[src/rtl/pe_ofmap_drain_if.sv]
// Handshake bundle for pe_ofmap_drain.
// slave = drain side (psum in, int8 out); master = driving side.
interface pe_ofmap_drain_if #(
  parameter int LANES = 8
) ();
  logic               in_valid;
  logic signed [31:0] in_ofmap [0:LANES-1];
  logic               in_ready;
  logic [4:0]         quant_shift;
  logic               relu_en;
  logic               out_valid;
  logic               out_ready;
  logic signed [7:0]  out_data;
  logic               out_last;
  logic               overflow;

  modport slave (
    input  in_valid,
    input  in_ofmap,
    input  quant_shift,
    input  relu_en,
    input  out_ready,
    output in_ready,
    output out_valid,
    output out_data,
    output out_last,
    output overflow
  );

  modport master (
    output in_valid,
    output in_ofmap,
    output quant_shift,
    output relu_en,
    output out_ready,
    input  in_ready,
    input  out_valid,
    input  out_data,
    input  out_last,
    input  overflow
  );
endinterface

[src/rtl/pe_ofmap_drain.sv]
// Ofmap drain: buffers psum vectors, serialises lanes as requantised int8.
// Ports: clk, rst (async, active-low), bus (pe_ofmap_drain_if.slave).
module pe_ofmap_drain #(
  parameter int LANES = 8,
  parameter int DEPTH = 4
) (
  input  logic             clk,
  input  logic             rst,
  pe_ofmap_drain_if.slave  bus
);
  localparam int AW = $clog2(DEPTH);
  localparam int LW = $clog2(LANES);

  typedef enum logic {
    IDLE,
    SEND
  } state_t;

  logic [31:0]   r_mem [DEPTH][LANES];
  logic [AW:0]   r_wp;
  logic [AW:0]   r_rp;
  logic [31:0]   r_hold [LANES];
  logic [4:0]    r_shift;
  logic          r_relu;
  logic          r_ovf;
  state_t        r_state;
  state_t        w_state_d;
  logic [LW-1:0] r_lane;
  logic [LW-1:0] w_lane_d;

  logic w_pop;
  logic w_push;
  logic w_full;
  logic w_empty;
  logic w_in_ready;
  logic w_last_lane;

  // Extra MSB on the pointers separates full from empty.
  assign w_empty = (r_wp == r_rp);
  assign w_full  = (r_wp[AW] != r_rp[AW]) &&
                   (r_wp[AW-1:0] == r_rp[AW-1:0]);

  // A pop in the same cycle frees the slot being written.
  assign w_in_ready  = !w_full || w_pop;
  assign w_push      = bus.in_valid && w_in_ready;
  assign w_last_lane = (r_lane == LW'(LANES - 1));

  always_comb begin
    w_state_d = r_state;
    w_lane_d  = r_lane;
    w_pop     = 1'b0;
    unique case (r_state)
      IDLE: begin
        if (!w_empty) begin
          w_pop     = 1'b1;
          w_state_d = SEND;
          w_lane_d  = '0;
        end
      end
      SEND: begin
        if (bus.out_ready) begin
          if (!w_last_lane) begin
            w_lane_d = r_lane + 1'b1;
          end else begin
            w_lane_d = '0;
            if (!w_empty) begin
              w_pop = 1'b1;
            end else begin
              w_state_d = IDLE;
            end
          end
        end
      end
      default: begin
        w_state_d = IDLE;
      end
    endcase
  end

  always_ff @(posedge clk) begin
    if (w_push) begin
      for (int l = 0; l < LANES; l++) begin
        r_mem[r_wp[AW-1:0]][l] <= bus.in_ofmap[l];
      end
    end
  end

  always_ff @(posedge clk or negedge rst) begin
    if (!rst) begin
      r_state <= IDLE;
      r_lane  <= '0;
      r_wp    <= '0;
      r_rp    <= '0;
      r_ovf   <= 1'b0;
      r_shift <= '0;
      r_relu  <= 1'b0;
      for (int l = 0; l < LANES; l++) begin
        r_hold[l] <= '0;
      end
    end else begin
      r_state <= w_state_d;
      r_lane  <= w_lane_d;
      if (w_push) begin
        r_wp <= r_wp + 1'b1;
      end
      if (bus.in_valid && !w_in_ready) begin
        r_ovf <= 1'b1;
      end
      // Shift/relu are frozen per vector at pop time.
      if (w_pop) begin
        r_rp    <= r_rp + 1'b1;
        r_shift <= bus.quant_shift;
        r_relu  <= bus.relu_en;
        for (int l = 0; l < LANES; l++) begin
          r_hold[l] <= r_mem[r_rp[AW-1:0]][l];
        end
      end
    end
  end

  logic signed [32:0] w_x;
  logic signed [32:0] w_rnd;
  logic signed [32:0] w_sum;
  logic signed [32:0] w_shr;
  logic signed [7:0]  w_q;

  // Round half up, then arithmetic shift; 33 bits cannot overflow.
  assign w_x   = {r_hold[r_lane][31], r_hold[r_lane]};
  assign w_rnd = (r_shift == 5'd0) ? 33'sd0 :
                 (33'sd1 <<< (r_shift - 5'd1));
  assign w_sum = w_x + w_rnd;
  assign w_shr = w_sum >>> r_shift;

  always_comb begin
    w_q = w_shr[7:0];
    if (r_relu && w_shr[32]) begin
      w_q = 8'sd0;
    end else if (w_shr > 33'sd127) begin
      w_q = 8'sd127;
    end else if (w_shr < -33'sd128) begin
      w_q = -8'sd128;
    end
  end

  assign bus.in_ready  = w_in_ready;
  assign bus.out_valid = (r_state == SEND);
  assign bus.out_data  = (r_state == SEND) ? w_q : 8'sd0;
  assign bus.out_last  = (r_state == SEND) && w_last_lane;
  assign bus.overflow  = r_ovf;
endmodule

[src/flat_wrapper.sv]
// flat-port wrapper written by rule: the top's interface ports become plain ports
module pe_ofmap_drain_flat 
#(
  parameter int LANES = 8,
  parameter int DEPTH = 4
)
  (clk, rst, bus_in_valid, bus_in_ofmap, bus_quant_shift, bus_relu_en, bus_out_ready, bus_in_ready, bus_out_valid, bus_out_data, bus_out_last, bus_overflow);
  pe_ofmap_drain_if #(.LANES(LANES)) bus_i ();
  input  logic clk;
  input  logic rst;
  input wire logic [$bits(bus_i.in_valid)-1:0] bus_in_valid;
  input wire logic [$bits(bus_i.in_ofmap)-1:0] bus_in_ofmap;
  input wire logic [$bits(bus_i.quant_shift)-1:0] bus_quant_shift;
  input wire logic [$bits(bus_i.relu_en)-1:0] bus_relu_en;
  input wire logic [$bits(bus_i.out_ready)-1:0] bus_out_ready;
  output wire logic [$bits(bus_i.in_ready)-1:0] bus_in_ready;
  output wire logic [$bits(bus_i.out_valid)-1:0] bus_out_valid;
  output wire logic [$bits(bus_i.out_data)-1:0] bus_out_data;
  output wire logic [$bits(bus_i.out_last)-1:0] bus_out_last;
  output wire logic [$bits(bus_i.overflow)-1:0] bus_overflow;
  assign bus_i.in_valid = bus_in_valid;
  assign bus_i.in_ofmap = {>>{bus_in_ofmap}};
  assign bus_i.quant_shift = bus_quant_shift;
  assign bus_i.relu_en = bus_relu_en;
  assign bus_i.out_ready = bus_out_ready;
  assign bus_in_ready = bus_i.in_ready;
  assign bus_out_valid = bus_i.out_valid;
  assign bus_out_data = bus_i.out_data;
  assign bus_out_last = bus_i.out_last;
  assign bus_overflow = bus_i.overflow;
  pe_ofmap_drain #(.LANES(LANES), .DEPTH(DEPTH)) u_core (.clk(clk), .rst(rst), .bus(bus_i));
endmodule
[config.mk]
export PLATFORM = asap7
export DESIGN_NAME = pe_ofmap_drain_flat
export DESIGN_NICKNAME = d
export VERILOG_FILES = /design/src/rtl/pe_ofmap_drain_if.sv /design/src/rtl/pe_ofmap_drain.sv /design/src/flat_wrapper.sv
export SDC_FILE = /design/constraint.sdc
export NUM_CORES = 2
export LEC_CHECK = 0
export ABC_AREA = 1
export BUFFER_PORTS_ARGS = -buffer_cell BUFx2_ASAP7_75t_R
export CAP_MARGIN = 25
export CORE_ASPECT_RATIO = 1.5
export CORE_MARGIN = 2
export CORE_UTILIZATION = 55
export CORNER = TC
export CTS_BUF_LIST = BUFx8_ASAP7_75t_R
export DETAILED_ROUTE_END_ITERATION = 8
export PLACE_DENSITY = 0.85
export SLEW_MARGIN = 20
export SYNTH_ARGS = -nofsm -noshare
export SYNTH_HDL_FRONTEND = slang
export SYNTH_SLANG_ARGS = --single-unit
[constraint.sdc]
# times in ps, capacitances in fF
create_clock -name clk -period 1060 [get_ports clk]
set_clock_uncertainty 20 [all_clocks]
set_input_delay 53 -clock clk [delete_from_list [all_inputs] [get_ports clk]]
set_output_delay 53 -clock clk [all_outputs]
set_load 0.5 [all_outputs]
Word level (Yosys, flattened, before mapping) --
Memories as Yosys holds them, arrays and structs flattened. A register that Yosys moved wholly into a read port is not among the register bits. Index checks and enable logic that the tools add are counted.
Word-level totals: RAM bits 1024, logic and storage cells 58, bits in registers 17, input port bits 266, memories 1
Memories:
- u_core.r_mem | words 4, bits a word 256, read ports 1, clocked after memory_dff 1, wr ports 1, line pe_ofmap_drain.sv:19 | logic [31:0] r_mem [DEPTH][LANES];
Cells by class: order comparisons 3, bitwise gates (word level) 2, mux-type cells 21, reduce and logical (&&, ||, !) cells 11, $add $sub $neg 5, shifts and indexed selects 2, equal/unequal tests 6
Operators with widths (number):
- 32-bit binary-select mux with 3-bit select | 1
- 32-bit 2-to-1 mux | 2
- 32-bit by 33-bit adder with 33-bit output | 1
- 33-bit by 8-bit > comparator with 1-bit output (second input constant) | 1
- 33-bit by 8-bit less-than comparator with 1-bit output (second input constant) | 1
- 33-bit 2-to-1 mux | 1
- 2-bit by 5-bit <<< shifter with 33-bit output (first input constant) | 1
- 33-bit by 5-bit >>> shifter with 33-bit output | 1
- 8-bit 2-to-1 mux | 4
- 3-bit by 1-bit adder with 3-bit output (second input constant) | 3
- 3-bit 2-to-1 mux | 3
- 1-bit 2-to-1 mux | 7
- 3-bit case mux with 2 select lines | 1
- 1-bit logical AND | 5
- 5-bit zero test | 1
- 5-bit by 1-bit subtractor with 5-bit output (second input constant) | 1
- 4-bit >= comparator (second input constant) | 1
- 2-bit != test (second input constant) | 2
- 3-bit inverter with 4-bit output | 1
- 1-bit case mux with 2 select lines | 2
- 3-bit equality test | 1
- 3-bit equality test (second input constant) | 1
- 1-bit zero test | 3
- 2-bit equality test | 1
- other kinds (4) | 4

Longest topological paths before layout --
depth in word-level cells 11, depth in mapped cells 30, gate-level depth less buffers 28

Worst setup path before layout --
No wires, ideal clock.
path type register to output, start reg u_core.r_lane[0], end out bus_out_data[0], arrival time 668.1 ps, data required time 987.0 ps, slack 318.9 ps, path buffers 3, cell stages (with the launch flop) 29, cell sequence DFFASRHQNx1 > BUFx6f > INVx3 > BUFx3 > BUFx3 > NOR2x1 > OAI21x1 > INVx1 > NOR2x1 > NOR2x1 > FAx1 > INVx1 > OAI21x1 > OAI21x1 > AOI21x1 > NOR2x1 > OAI21x1 > NAND3x1 > AOI21x1 > NOR2x1 > NAND2x1 > AOI21x1 > OAI21x1 > AND2x2 > NAND2x1 > NAND3x1 > NOR3x1 > AOI21x1 > AOI21x1
On the way: cells in the longest elaborated chain, start to end 11
RTL lines:
- start: declaration | line pe_ofmap_drain.sv:28 | logic [LW-1:0] r_lane;
- start signal: assignment | line pe_ofmap_drain.sv:102 | r_lane <= w_lane_d;
- 3-bit inverter with 4-bit output (implied by the code) * | line pe_ofmap_drain.sv:128 | assign w_x = {r_hold[r_lane][31], r_hold[r_lane]};
- 32-bit binary-select mux with 3-bit select * | line pe_ofmap_drain.sv:128
- 32-bit 2-to-1 mux (implied by the code) * (2 in series) | line pe_ofmap_drain.sv:128
- 32-bit by 33-bit adder with 33-bit output * | line pe_ofmap_drain.sv:131 | assign w_sum = w_x + w_rnd;
- 33-bit by 5-bit >>> shifter with 33-bit output * | line pe_ofmap_drain.sv:132 | assign w_shr = w_sum >>> r_shift;
- 33-bit by 8-bit less-than comparator with 1-bit output | line pe_ofmap_drain.sv:140 | end else if (w_shr < -33'sd128) begin
- 8-bit 2-to-1 mux | line pe_ofmap_drain.sv:140
- 8-bit 2-to-1 mux | line pe_ofmap_drain.sv:138 | end else if (w_shr > 33'sd127) begin
- 8-bit 2-to-1 mux * | line pe_ofmap_drain.sv:136 | if (r_relu && w_shr[32]) begin
- 8-bit 2-to-1 mux * | line pe_ofmap_drain.sv:147 | assign bus.out_data = (r_state == SEND) ? w_q : 8'sd0;
- end: declaration | line flat_wrapper.sv:18 | output wire logic [$bits(bus_i.out_data)-1:0] bus_out_data;
Every way passes the cells marked *; elsewhere a longest branch is shown, timed or not. The select of a mux whose other input is x is not followed.

Final worst setup path --
start reg u_core.r_lane[0], end out bus_out_data[6]
Same word-level chain as after synthesis.

==> results.md <==
### Clock tree
• maximum clock insertion buffer count: 4
• clock slew at the register clock pins of the worst setup and hold paths: 17 ps
• number of clock sinks seen by CTS: 1297
• clock insertion delay at the later pin of the skew report: 123 ps
• clock tree from TritonCTS: built
• clock buffer count from CTS: 152
• CTS H-tree lvls: 4
• cell chosen for the clock root: BUFx8_ASAP7_75t_R

### Die
• I/O pin count: 278
• die area: 2198 µm²
• FP Rows: 193
• die outline width: 38.96 µm
• Placeable Area: 1818 µm²
• effective utilization at floorplan: 55.45%
• Die Y: 56.43 µm

### Setup path
• Register-to-Register Setup Slack: 296 ps
• Required @ worst endpoint: 987 ps
• startpoint-to-endpoint class of the critical path: flop to output pin
• crit path launch: u_core.r_lane[0]
• Critical R2R Capture: u_core.r_mem[3][29]
• worst reg2reg path startpoint: u_core.r_lane[0]
• depth of the most critical reg-to-reg path: 14
• endpoint type of the worst setup path: output pin
• maximum fanout along the worst path: 98
• signal arrival time at the worst endpoint: 978 ps
• critical path launch point type: flop
• capturing element of the worst setup path: bus_out_data[6]

### Final layout
• area used by multi-input combinational logic: 501.0 µm²
• Total Nets Final: 10240
• diodes inserted: 0
• end-of-flow core utilization: 64.16%
• Storage cell area: 402.1 µm²
• Filler Cell Count: 8146
• relative area change from synthesis to final layout: 15.70%
• share of layout cells above drive strength 1: 26.46%

### Global route
• GRT overflow: 0
• gr usage total: 14.24%
• pin count of the biggest net entering global routing: 196
• global-route wire length before repair: 40630 µm
• vias in the first global route: 74600

### Yosys
• yosys warns: 1
• Synth area leaders: DFFHQNx1_ASAP7_75t_R, AO21x1_ASAP7_75t_R, NOR2x1_ASAP7_75t_R
• most frequently used cell type in the post-synthesis netlist: INVx1_ASAP7_75t_R
• Most used DFF post-synth: DFFHQNx1_ASAP7_75t_R
• post-synthesis sequential element count: 1297
• Cell variety after synth: 42
• sequential area share after synthesis: 39.89%
• Synth Instances: 8335
• portion of synthesized cell area occupied by the leading cell type: 29.62%
• mean instance size in the synthesized netlist: 0.1209 µm²
• asr flop ratio synth: 21.05%
• top cells by instance count after synthesis: INVx1_ASAP7_75t_R, AO21x1_ASAP7_75t_R, NOR2x1_ASAP7_75t_R, DFFHQNx1_ASAP7_75t_R, OA21x2_ASAP7_75t_R
• cell type contributing the most total cell area after synthesis: DFFHQNx1_ASAP7_75t_R
• area of the mapped netlist: 1008 µm²

### STA
• number of max-slew violations in the final report: 79
• final period demand of the worst path: 1051 ps
• Max-Slew Margin vs Limit: -10.82%
• final number of setup-violating endpoints: 0
• final count of hold timing violations: 0
• crit share post-route: 99.14%
• minimum hold slack: 12.44 ps
• slew of the pin with the lowest slew margin: 354.6 ps
• Setup WS post-layout: 9.139 ps
• maximum frequency from static timing analysis: 0.9516 GHz

### Pwr
• worst ir drop on vdd: 0.004110 V
• total power draw: 0.009504 W
• LEAKAGE: 922.2 nW
• pwr/cell area: 8149 nW/µm²

### Run status
• violations in the final reports: max-slew violations
• outcome: complete, but fails checks

### Drt
• average wire per cell in the routed design: 2.572 µm
• final antenna-violating net count: 0
• first drt pass iteration count: 5
• M2 wire length: 7972 µm
• highest metal layer with signal wires: M7
• iteration-0 DRC count of the detailed router: 2358
• DR WL M4: 3668 µm
• final WL: 27190 µm
• via/cell ratio: 7.634
• post-route DRC violation count: 0
• routed via count: 80700
• M3 wire length: 14120 µm

### Hold path
• worst min-delay path class: input port to flop

### Place
• post-detail-place hpwl: 17310 µm
• routability congestion estimate: 0.6587
• Post-Place Worst Slack: 128.7 ps
• count of buffers inserted at the top-level ports: 277

### Job
• max-capacitance violation count: 0

## final cells by class
type	count	area share, %
multi-input combinational	5062	42.95
sequential	1297	34.47
timing repair buffer	1788	11.96
inverter	1400	5.292
clock buffer	180	2.700
tap	483	1.208
tie	273	1.024
clock inverter	87	0.3813
timing repair inverter	1	0.007500
## cell families after synthesis
| kind of cell | share of synthesized area [%] |
|---|---|
| xor gates and xnor gates | 0.5250 |
| AOI/OAI and AO/OA | 29.63 |
| adders and majority gates | 0.02025 |
| DFF | 39.89 |
| other | 0.004339 |
| buffers and inverters | 10.47 |
| and+or+nand+nor | 19.46 |
## layer usage
layer	up-vias	track usage (%)
M1	30030	-
M2	43030	29.81
M3	6814	31.60
M4	809	2.636
M5	20	4.745
M6	6	0.002781
M7	-	0.1266
## worst min-delay path by stage
stage | start | to | slack, ps | cells past startpoint
after floorplan | rst | u_core.bus.out_valid | 12 | 0
after global placement | u_core.bus.overflow | u_core.bus.overflow | 40 | 1
after detailed placement | u_core.bus.overflow | u_core.bus.overflow | 38 | 1
after CTS | bus_in_ofmap[7] | u_core.r_mem[0][7] | 0.004 | 6
after global routing | bus_in_ofmap[180] | u_core.r_mem[0][180] | 6 | 7
final | bus_quant_shift[1] | u_core.r_shift[1] | 12 | 6
## power breakdown
part           total (W)  switching (W)  internal [W]
logic            0.00536        0.00310       0.00226
registers        0.00303       0.000353       0.00267
clock network    0.00112       0.000529      0.000592
total            0.00950        0.00398       0.00552
## repair_timing
item | CTS | global route
setup endpoints to repair | 7 | 7
setup buffers | 0 | 6
pin swaps | 0 | 5
hold endpoints to repair | 1135 | 0
cloned | 0 | 2
hold buffers | 1403 | 0
## registers in the layout (all words and copies together) (netlist names)
| register | cells |
|---|---|
| u_core.r_mem | 1024 |
| u_core.r_hold | 256 |
| u_core.r_shift | 5 |
| u_core.r_lane | 3 |
| u_core.r_rp | 3 |
| u_core.r_wp | 3 |
| u_core.bus.out_valid | 1 |
| u_core.bus.overflow | 1 |
| u_core.r_relu | 1 |
## per-stage QoR
stage / instance area [µm²] / cells / TNS [ps]
floorplan: 1020 / 8607 / 0
global placement: 1022 / 8882 / 0
detailed placement: 1022 / 8883 / 0
CTS: 1160 / 10550 / 0
global route: 1166 / 10570 / -50.00
finish: 1166 / 10570 / 0
## critical path, cell delays in order, from the launching register on
cell                     delay, ps
DFFASRHQNx1_ASAP7_75t_R         90
BUFx24_ASAP7_75t_R              51
OR2x2_ASAP7_75t_R               50
AOI21x1_ASAP7_75t_R             17
OAI21x1_ASAP7_75t_R             29
AOI21x1_ASAP7_75t_R             31
INVx1_ASAP7_75t_R               20
NAND2x1_ASAP7_75t_R             28
NOR2x1_ASAP7_75t_R              32
NAND2x1_ASAP7_75t_R             35
NOR2x1_ASAP7_75t_R              33
AND2x2_ASAP7_75t_R              31
OAI21x1_ASAP7_75t_R             22
INVx2_ASAP7_75t_R               30
OAI21x1_ASAP7_75t_R             27
AOI21x1_ASAP7_75t_R             21
OAI21x1_ASAP7_75t_R             30
AOI21x1_ASAP7_75t_R             21
OAI21x1_ASAP7_75t_R             23
AND2x2_ASAP7_75t_R              31
NAND2x1_ASAP7_75t_R             15
OA21x2_ASAP7_75t_R              25
NOR2x1_ASAP7_75t_R              12
NAND2x1_ASAP7_75t_R             12
OAI21x1_ASAP7_75t_R             15
BUFx6f_ASAP7_75t_R              23
AOI21x1_ASAP7_75t_R             11
BUFx2_ASAP7_75t_R               22
## placed cells by master (no fill, tap or decap), types with 3 or more instances in the layout
master | Yosys | routed
DFFASRHQNx1_ASAP7_75t_R | 273 | 273
XOR2x2_ASAP7_75t_R | 29 | 29
AND2x2_ASAP7_75t_R | 58 | 56
NOR2x1_ASAP7_75t_R | 1226 | 1224
INVx2_ASAP7_75t_R | 8 | 16
NOR2x2_ASAP7_75t_R | 3 | 5
BUFx2_ASAP7_75t_R | 500 | 1678
BUFx10_ASAP7_75t_R | 0 | 14
DFFHQNx1_ASAP7_75t_R | 1024 | 1024
BUFx6f_ASAP7_75t_R | 7 | 21
OAI21x1_ASAP7_75t_R | 403 | 403
AO21x1_ASAP7_75t_R | 1281 | 1281
OR3x1_ASAP7_75t_R | 13 | 13
INVx3_ASAP7_75t_R | 1 | 12
OR5x1_ASAP7_75t_R | 3 | 3
AO221x1_ASAP7_75t_R | 258 | 258
OR4x1_ASAP7_75t_R | 5 | 5
AND3x1_ASAP7_75t_R | 334 | 334
OR2x2_ASAP7_75t_R | 18 | 18
INVx1_ASAP7_75t_R | 1390 | 1448
XNOR2x2_ASAP7_75t_R | 4 | 4
BUFx3_ASAP7_75t_R | 42 | 58
NOR3x1_ASAP7_75t_R | 26 | 26
INVx4_ASAP7_75t_R | 0 | 9
AND4x1_ASAP7_75t_R | 5 | 5
NAND2x2_ASAP7_75t_R | 7 | 13
AOI21x1_ASAP7_75t_R | 404 | 404
BUFx8_ASAP7_75t_R | 0 | 183
OA211x2_ASAP7_75t_R | 4 | 4
BUFx24_ASAP7_75t_R | 0 | 12
TIEHIx1_ASAP7_75t_R | 1 | 273
OA21x2_ASAP7_75t_R | 527 | 527
NAND3x1_ASAP7_75t_R | 69 | 69
NAND2x1_ASAP7_75t_R | 376 | 370
No activity file was read; power rests on OpenSTA's default activity.
